File: config.mk
export PLATFORM = ihp-sg13g2
export DESIGN_NAME = zynet_argmax
export DESIGN_NICKNAME = d
export VERILOG_FILES = /design/src/rtl/zynet_pkg.sv /design/src/rtl/zynet_argmax_compare.sv /design/src/rtl/zynet_argmax.sv
export SDC_FILE = /design/constraint.sdc
export NUM_CORES = 1
export LEC_CHECK = 0
export BUFFER_PORTS_ARGS = -buffer_cell sg13g2_buf_4
export CAP_MARGIN = 15
export CORE_MARGIN = 20
export CORE_UTILIZATION = 59
export CTS_CLUSTER_DIAMETER = 150
export DETAILED_ROUTE_END_ITERATION = 10
export GPL_TIMING_DRIVEN = 0
export PLACE_DENSITY = 0.82
export SLEW_MARGIN = 0
export SYNTH_ARGS = -nofsm -noshare
export SYNTH_HDL_FRONTEND = slang
export SYNTH_SLANG_ARGS = --single-unit
File: constraint.sdc
create_clock -name clk_i -period 4 [get_ports clk_i]
set_input_delay 0.8 -clock clk_i [delete_from_list [all_inputs] [get_ports clk_i]]
set_output_delay 0.8 -clock clk_i [all_outputs]
set_load 0.1 [all_outputs]
File: src/rtl/zynet_pkg.sv
// Shared types and helpers for the zyNet argmax post-processor.
package zynet_pkg;

  typedef enum logic [1:0] {
    IDLE = 2'd0,
    SCAN = 2'd1,
    DONE = 2'd2
  } state_e;

  // Helpers work at a fixed wide width; callers sign-extend in and truncate out.
  localparam int unsigned SAT_W = 64;

  // Most-negative two's-complement value of the given width (1 then zeros).
  function automatic logic [SAT_W-1:0] most_neg(input int unsigned width);
    logic [SAT_W-1:0] r;
    r = '0;
    r[width-1] = 1'b1;
    return r;
  endfunction

  // a - b, clamped to the largest positive value representable in width bits.
  function automatic logic signed [SAT_W-1:0] sat_sub(input logic signed [SAT_W-1:0] a,
                                                       input logic signed [SAT_W-1:0] b,
                                                       input int unsigned width);
    logic signed [SAT_W-1:0] diff;
    logic signed [SAT_W-1:0] lim;
    diff = a - b;
    lim  = (SAT_W'(1) << (width - 1)) - SAT_W'(1);
    return (diff > lim) ? lim : diff;
  endfunction

endpackage

File: src/rtl/zynet_argmax_compare.sv
// One scan step: fold element e into the running best / runner-up pair.
module argmax_compare_unit #(
  parameter int WORD_SIZE = 16,
  parameter int IDX_W     = 4
) (
  input  logic signed [WORD_SIZE-1:0] elem,
  input  logic [IDX_W-1:0]            idx,
  input  logic signed [WORD_SIZE-1:0] best,
  input  logic [IDX_W-1:0]            best_idx,
  input  logic signed [WORD_SIZE-1:0] second,
  output logic signed [WORD_SIZE-1:0] best_n,
  output logic [IDX_W-1:0]            best_idx_n,
  output logic signed [WORD_SIZE-1:0] second_n
);

  // Strict compare keeps the lowest index on ties; an equal element still
  // lifts the runner-up so the margin reads zero.
  always_comb begin
    best_n     = best;
    best_idx_n = best_idx;
    second_n   = second;
    if (elem > best) begin
      second_n   = best;
      best_n     = elem;
      best_idx_n = idx;
    end else if (elem > second) begin
      second_n = elem;
    end
  end

endmodule

File: src/rtl/zynet_argmax.sv
// Serial argmax over the zyNet output vector: winning class, score and margin.
module zynet_argmax
  import zynet_pkg::*;
#(
  parameter int OUTPUT_SIZE = 10,
  parameter int WORD_SIZE   = 16
) (
  input  logic                                  clk_i,
  input  logic                                  reset_n_i,
  input  logic                                  valid_i,
  input  logic [OUTPUT_SIZE-1:0][WORD_SIZE-1:0] data_i,
  output logic                                  yumi_o,
  output logic                                  valid_o,
  input  logic                                  yumi_i,
  output logic [$clog2(OUTPUT_SIZE)-1:0]        class_o,
  output logic [WORD_SIZE-1:0]                  max_o,
  output logic [WORD_SIZE-1:0]                  margin_o
);

  localparam int IDX_W = $clog2(OUTPUT_SIZE);
  localparam logic [WORD_SIZE-1:0] MOST_NEG = WORD_SIZE'(most_neg(WORD_SIZE));

  state_e                                state_q, state_d;
  logic [OUTPUT_SIZE-1:0][WORD_SIZE-1:0] vec_q;
  logic [IDX_W-1:0]                      idx_q, best_idx_q, best_idx_n;
  logic signed [WORD_SIZE-1:0]           best_q, second_q, best_n, second_n, elem;
  logic [IDX_W-1:0]                      class_q;
  logic [WORD_SIZE-1:0]                  max_q, margin_q, margin_n;
  logic                                  last;

  assign elem     = vec_q[idx_q];
  assign last     = (idx_q == IDX_W'(OUTPUT_SIZE - 1));
  assign margin_n = WORD_SIZE'(sat_sub(SAT_W'(best_n), SAT_W'(second_n), WORD_SIZE));

  argmax_compare_unit #(.WORD_SIZE(WORD_SIZE), .IDX_W(IDX_W)) u_cmp (
    .elem      (elem),
    .idx       (idx_q),
    .best      (best_q),
    .best_idx  (best_idx_q),
    .second    (second_q),
    .best_n    (best_n),
    .best_idx_n(best_idx_n),
    .second_n  (second_n)
  );

  always_ff @(posedge clk_i) begin
    if (!reset_n_i) state_q <= IDLE;
    else            state_q <= state_d;
  end

  always_comb begin
    state_d = state_q;
    yumi_o  = (state_q == IDLE) & valid_i & reset_n_i;
    case (state_q)
      IDLE:    if (valid_i) state_d = SCAN;
      SCAN:    if (last)    state_d = DONE;
      DONE:    if (yumi_i)  state_d = IDLE;
      default: state_d = IDLE;
    endcase
  end

  always_ff @(posedge clk_i) begin
    if (!reset_n_i) begin
      vec_q      <= '0;
      idx_q      <= '0;
      best_q     <= '0;
      best_idx_q <= '0;
      second_q   <= '0;
      class_q    <= '0;
      max_q      <= '0;
      margin_q   <= '0;
    end else begin
      case (state_q)
        IDLE: if (valid_i) begin
          // Element 0 seeds the scan, so SCAN starts at index 1.
          vec_q      <= data_i;
          best_q     <= data_i[0];
          best_idx_q <= '0;
          second_q   <= MOST_NEG;
          idx_q      <= IDX_W'(1);
        end
        SCAN: begin
          best_q     <= best_n;
          best_idx_q <= best_idx_n;
          second_q   <= second_n;
          idx_q      <= idx_q + IDX_W'(1);
          if (last) begin
            class_q  <= best_idx_n;
            max_q    <= best_n;
            margin_q <= margin_n;
          end
        end
        default: ;
      endcase
    end
  end

  assign valid_o  = (state_q == DONE);
  assign class_o  = class_q;
  assign max_o    = max_q;
  assign margin_o = margin_q;

endmodule

==> impl_metrics.toml, run 1 <==
[clock_network]
cts.sinks = 238
cts_hold_buffers = 0
cts-root-to-sink-buffers = 3
clock_tree_from_tritoncts = "done"
number_of_clock_buffers_inserted_by_tritoncts = 39
clock_latency_late_sink_ps = 300
clk_root_buffer_cell = "buf_8"
clock_tree.htree_level_count = 3
clk_transition_reported_paths_ps = 30

[final_layout]
number_of_nets_at_the_end_of_the_flow = 2664
final_cell_area_sq_um = 35400
syn_to_final_growth_pct = 29.5
layout-drive-gt1-share = 0.163
final.fill_count = 1957
antenna_cells = 0

[synthesis]
syn_area_sq_um = 27300
ys_warn_count = 1
netlist-cell-type-count = 40
syn_inst = 1854
yosysSeqAreaShare = 0.427
synth_ff_type = "dfrbpq_1"
syn_avg_cell_area_sq_um = 14.7
ys_ff_latch = 238

[sta]
fanout_violations = 0
clock-skew-final_ps = 12.5
relSlewSlack = 0.858
total_of_endpoints_with_negative_setup_slack_in_the_final_report = 0
report.final.slew_viol_count = 0
unrepaired_setup_endpoints_after_global_routing = "true"
setup_tns_ps = 0
worst_slew_pin_slew_ps = 357
setup_slack_ps = 83.0
min_period_over_period = 0.979
post-route-min-period_ps = 3920
fmax_mhz = 255
hold_violations = 0

[route]
firstDrtPassIters = 6
via_count = 15587
wirelength_metal2_um = 37200
detailroute.wirelength.metal4_um = 8560
routed_wirelength_um = 77900
drtIter0Drc = 1379
vias_per_cell = 6.23
wl_per_cell_um = 31.1
remaining_drc_errors = 0
drt.antenna.violating_nets = 0
dr_wl_metal3_um = 31900

[floorplan]
initial_core_util = 0.600
die_area_sq_um = 65100
tapCellCount = 0
core_region_area_sq_um = 45500
fp-row-count = 56
floorplan.die.width_um = 255
io_pins = 202
fp.dieH_um = 255

[grt]
global_route.overflow_total = 0
via_count_of_the_first_global_routing_pass = 14877
grt_antenna_before_repair = 0
groute.usage.overall = 0.154
global_route_wire_length_before_repair_um = 113000
grt_max_degree = 11

[pwr]
ir_drop_mv = 5.80
power_density_nw_per_um2 = 212
cellLeakagePower_uw = 0.895

[critical_path]
critical_path.endpoint_type = "flop"
critPathMostFrequentCell = "buf_8"
cp-start-kind = "flop"
worst-endpoint-arrival_ps = 4090
cp_data_required_time_ps = 4170
setup.worst_path.class = "flop to flop"
rr_startpoint = "idx_q[1]"
worst_path_max_delay_cell = "nor3_2"
critPathLaunch = "idx_q[1]"
crit_path_max_fanout = 8
timing.critical_path.slowest_cell_delay_ps = 230

[place]
detailed_place_hpwl_um = 64200
place_congestion = 0.597
placement.setup.worst_slack_ps = -1430
detailed_place.area_sq_um = 32800
port_buffers = 200

[worst_hold_path]
worst_hold_startpoint = "vec_q[90]"
worst_hold_path_type = "flop to flop"

[flow_run]
timing.max_cap.violations = 0

[run_status]
run_status = "complete, no violations"
-- kinds of logic after synthesis --
logic type,share of synthesized area
AND/OR/NAND/NOR,0.231
AO/OA/AOI/OAI,0.155
buffers and inverters,0.0923
multiplexers,0.0775
flip-flops,0.427
XOR/XNOR,0.0165
other,0.000266
-- placed cells by master, fill, tap and decap left out, types with 7 or more instances in the layout --
cell	count
nand2_1	404
buf_1	277
tiehi	238
dfrbpq_1	237
a21oi_1	230
buf_4	223
nor2_1	145
mux2_1	101
o21ai_1	97
inv_1	54
a22oi_1	43
buf_16	42
buf_2	42
nand3_1	38
buf_8	37
nor3_1	31
xnor2_1	25
and2_1	23
a221oi_1	23
nand2b_1	21
a21oi_2	21
or2_1	17
a21o_1	16
and3_1	13
nor2_2	12
or3_1	11
nand4_1	10
or4_1	9
nor3_2	8
nand2_2	7
-- state kept, by name (all words and copies together), names as in the netlist --
| signal | flops |
|---|---|
| second_q | 16 |
| max_o | 16 |
| idx_q | 4 |
| best_q | 16 |
| best_idx_q | 4 |
| vec_q | 160 |
| class_o | 4 |
| margin_o | 16 |
| state_q | 2 |
-- critical path, delay by kind of cell, from the launching register on --
kind | cells | cell delay (ps)
AND/OR/NAND/NOR | 10 | 1290
multiplexers | 2 | 350
flip-flops | 1 | 210
AO/OA/AOI/OAI | 7 | 760
buffers and inverters | 11 | 1180
-- layout make-up --
type	instances	area [sq um]	area share
Multi-Input combinational cell	1348	13300	0.375
Sequential cell	238	11700	0.330
Clock buffer	41	1660	0.0470
Inverter	55	305	0.00861
Buffer	205	2150	0.0609
Timing Repair Buffer	375	4590	0.130
Clock inverter	1	7.26	0.000205
Tie cell	238	1730	0.0488
-- where the power goes --
group          switching (uW)  total, uW  internal [uW]
combinational            1080       2020            936
clock                     735       2060           1330
sequential               48.7       3430           3380
-- per-stage QoR --
step                      hold WS (ps)  power (uW)   util  instances
after floorplan                    275        4740      -       2091
after global placement             283        5170  0.702       2291
after detailed placement           291        5280  0.720       2403
after CTS                          298        7370  0.764       2463
after global routing               312        7730  0.777       2501
final                              295        7510  0.777       2501
-- what timing repair did --
| action | in CTS | in global routing |
|---|---|---|
| pin swaps | 26 | 47 |
| endpoints found under the setup margin | 56 | 27 |
| resized for setup | 48 | 49 |
| setup buffers | 19 | 42 |
| cloned | 0 | 0 |
-- synth_stat cells, types with 17 or more instances --
cell / instances / share of area
a21o_1: 17 / 0.0079
a21oi_1: 237 / 0.079
a221oi_1: 23 / 0.012
a22oi_1: 43 / 0.017
and2_1: 23 / 0.0076
buf_1: 150 / 0.040
buf_2: 19 / 0.0063
buf_8: 23 / 0.020
dfrbpq_1: 238 / 0.43
inv_1: 54 / 0.011
mux2_1: 104 / 0.069
nand2_1: 409 / 0.11
nand2b_1: 21 / 0.0070
nand3_1: 38 / 0.013
nor2_1: 151 / 0.040
nor3_1: 33 / 0.011
o21ai_1: 97 / 0.032
or2_1: 17 / 0.0056
xnor2_1: 25 / 0.013
-- final timing paths --
path	slack, ps	cells after the start	end
worst min register to register	290	2	vec_q[90]
worst max register to register	80	30	margin_o[3]
worst max-delay path	80	30	margin_o[3]
worst min-delay path	290	2	vec_q[90]
-- routing by layer --
layer | up-vias | track usage | share of wire
Metal5 | - | 0 | 0.0027
Metal3 | 878 | 0.227 | 0.41
Metal1 | 7486 | - | -
Metal2 | 7204 | 0.387 | 0.48
Metal4 | 19 | 0.0240 | 0.11
(Power assumes the default switching activity.)
==> run 2, diff against run 1 <==
- CORE_UTILIZATION: 59 -> 45
- CTS_BUF_LIST: unset -> sg13g2_buf_8
- PLACE_DENSITY: 0.82 -> 0.65
==> run 2 against run 1 <==
Against the previous run: sequential share of layout area increased by 0.64 points; fmax is 0.89% lower; first-iteration DRC count decreased by 14%; register-to-register slack got worse by 40 ps; die area rose by 26%; critical path type unchanged.
==> impl_metrics.toml, run 2 (synthesis gave the netlist of run 1 again) <==
[floorplan]
die_area_sq_um = 82100
fp-row-count = 64
core_region_area_sq_um = 59600
fp.dieH_um = 286
initial_core_util = 0.459
floorplan.die.width_um = 286
io_pins = 202
tapCellCount = 0

[place]
port_buffers = 200
detailed_place_hpwl_um = 68400
place_congestion = 0.562
detailed_place.area_sq_um = 32800

[clock_network]
clock_latency_late_sink_ps = 290
clk_transition_reported_paths_ps = 40
cts.sinks = 238
number_of_clock_buffers_inserted_by_tritoncts = 39
cts-root-to-sink-buffers = 3
clock_tree_from_tritoncts = "done"
clock_tree.htree_level_count = 3
clk_root_buffer_cell = "buf_8"

[sta]
clock-skew-final_ps = 14.8
post-route-min-period_ps = 3950
total_of_endpoints_with_negative_setup_slack_in_the_final_report = 0
min_period_over_period = 0.988
fanout_violations = 0
unrepaired_setup_endpoints_after_global_routing = "true"
fmax_mhz = 253
worst_slew_pin_slew_ps = 313
relSlewSlack = 0.875
hold_violations = 0
report.final.slew_viol_count = 0

[grt]
groute.usage.overall = 0.128
grt_max_degree = 11
via_count_of_the_first_global_routing_pass = 14849
global_route.overflow_total = 0
grt_antenna_before_repair = 0
global_route_wire_length_before_repair_um = 117000

[route]
vias_per_cell = 6.05
routed_wirelength_um = 81600
firstDrtPassIters = 5
drt.antenna.violating_nets = 0
wl_per_cell_um = 32.5
remaining_drc_errors = 0
drtIter0Drc = 1187
via_count = 15178

[final_layout]
most_flop_heavy_register = "vec_q"
syn_to_final_growth_pct = 27.0
largest_register_ffs = 160
commonest_non_fill_non_tap_cell_in_the_layout = "nand2_1"
layout-drive-gt1-share = 0.163
mostFrequentLayoutCells = "nand2_1 (405), buf_1 (285), tiehi (238)"
antenna_cells = 0
final.fill_count = 3368
number_of_nets_at_the_end_of_the_flow = 2672
final_cell_area_sq_um = 34700

[critical_path]
worstPathBufferInverterCount = 11
cp-start-kind = "flop"
timing.critical_path.slowest_cell_delay_ps = 230
critical_path.endpoint_type = "flop"
worst_path_dominant_cell_family = "buffers and inverters"
crit_path_max_fanout = 8
worst-endpoint-arrival_ps = 4120
worst_path_max_delay_cell = "nor3_1"
regToRegSetupSlack_ps = 50
setup.worst_path.class = "flop to flop"
cp_data_required_time_ps = 4160

[pwr]
power_density_nw_per_um2 = 199
ir_drop_mv = 16.1
cellLeakagePower_uw = 1.75
design_power_total_uw = 6900

[worst_hold_path]
worst_hold_path_type = "flop to flop"

[flow_run]
timing.max_cap.violations = 0

[run_status]
run_status = "complete, no violations"
## run 2: changes by cell type in the layout (fill, tap and decap cells not counted), moves of 4 or more
cell and delta:
a21oi_1 +5, a21oi_2 -5, buf_1 +8, buf_16 -32
buf_8 +30, mux2_1 -4, mux2_2 +4
## run 2: area by class of cell
type / instances / area [sq um] / share of cell area
Buffer: 205 / 2170 / 0.0624
Tie cell: 238 / 1730 / 0.0498
Timing Repair Buffer: 383 / 4600 / 0.133
Clock inverter: 1 / 7.26 / 0.000209
Inverter: 55 / 305 / 0.00878
Clock buffer: 41 / 967 / 0.0279
Sequential cell: 238 / 11700 / 0.336
Multi-Input combinational cell: 1348 / 13300 / 0.382
## run 2: worst reg2reg max path: cells and delay by family (launching register included)
family,cells,stage delay (ps)
buffers and inverters,11,1120
and+or+nand+nor,7,1090
AOI/OAI and AO/OA,9,1060
muxes,1,190
xor gates and xnor gates,1,190
DFF,1,180
## run 2: repair_timing
| action | 4_1_cts | 5_1_grt |
|---|---|---|
| gates cloned | 0 | 0 |
| setup buffers | 30 | 39 |
| endpoints found under the hold margin | 0 | 0 |
| gates resized for setup | 59 | 42 |
| endpoints found under the setup margin | 59 | 25 |
| pin swaps | 28 | 42 |
| hold buffers | 0 | 0 |
## run 2: metal layers
layer	wire length [um]	GRT usage	vias up
Metal1	-	-	7494
Metal5	89	0	-
Metal4	5910	0.00854	14
Metal2	39300	0.312	7030
Metal3	36300	0.205	640
## run 2: where the power goes
group	switching, uW	internal, uW
logic	1160	937
clock network	630	758
registers	43.2	3370
total	1830	5070
## run 2: final timing paths
path                                      to        from  depth (start not counted)
worst max register to register  margin_o[14]    idx_q[3]                         29
worst min register to register    vec_q[135]  vec_q[135]                          2
worst max-delay path            margin_o[14]    idx_q[3]                         29
worst min-delay path              vec_q[135]  vec_q[135]                          2
## run 2: through the flow
| step | setup TNS [ps] | hold WS [ps] | setup slack [ps] | std cells | utilization |
|---|---|---|---|---|---|
| floorplan | 0 | 275 | 750 | 2091 | - |
| global placement | 0 | 286 | 251 | 2291 | 0.536 |
| detailed placement | -48120 | 290 | -1510 | 2404 | 0.550 |
| CTS | 0 | 299 | 3.85 | 2474 | 0.575 |
| global route | -2100 | 312 | -148 | 2509 | 0.583 |
| finish | 0 | 297 | 47.9 | 2509 | 0.583 |
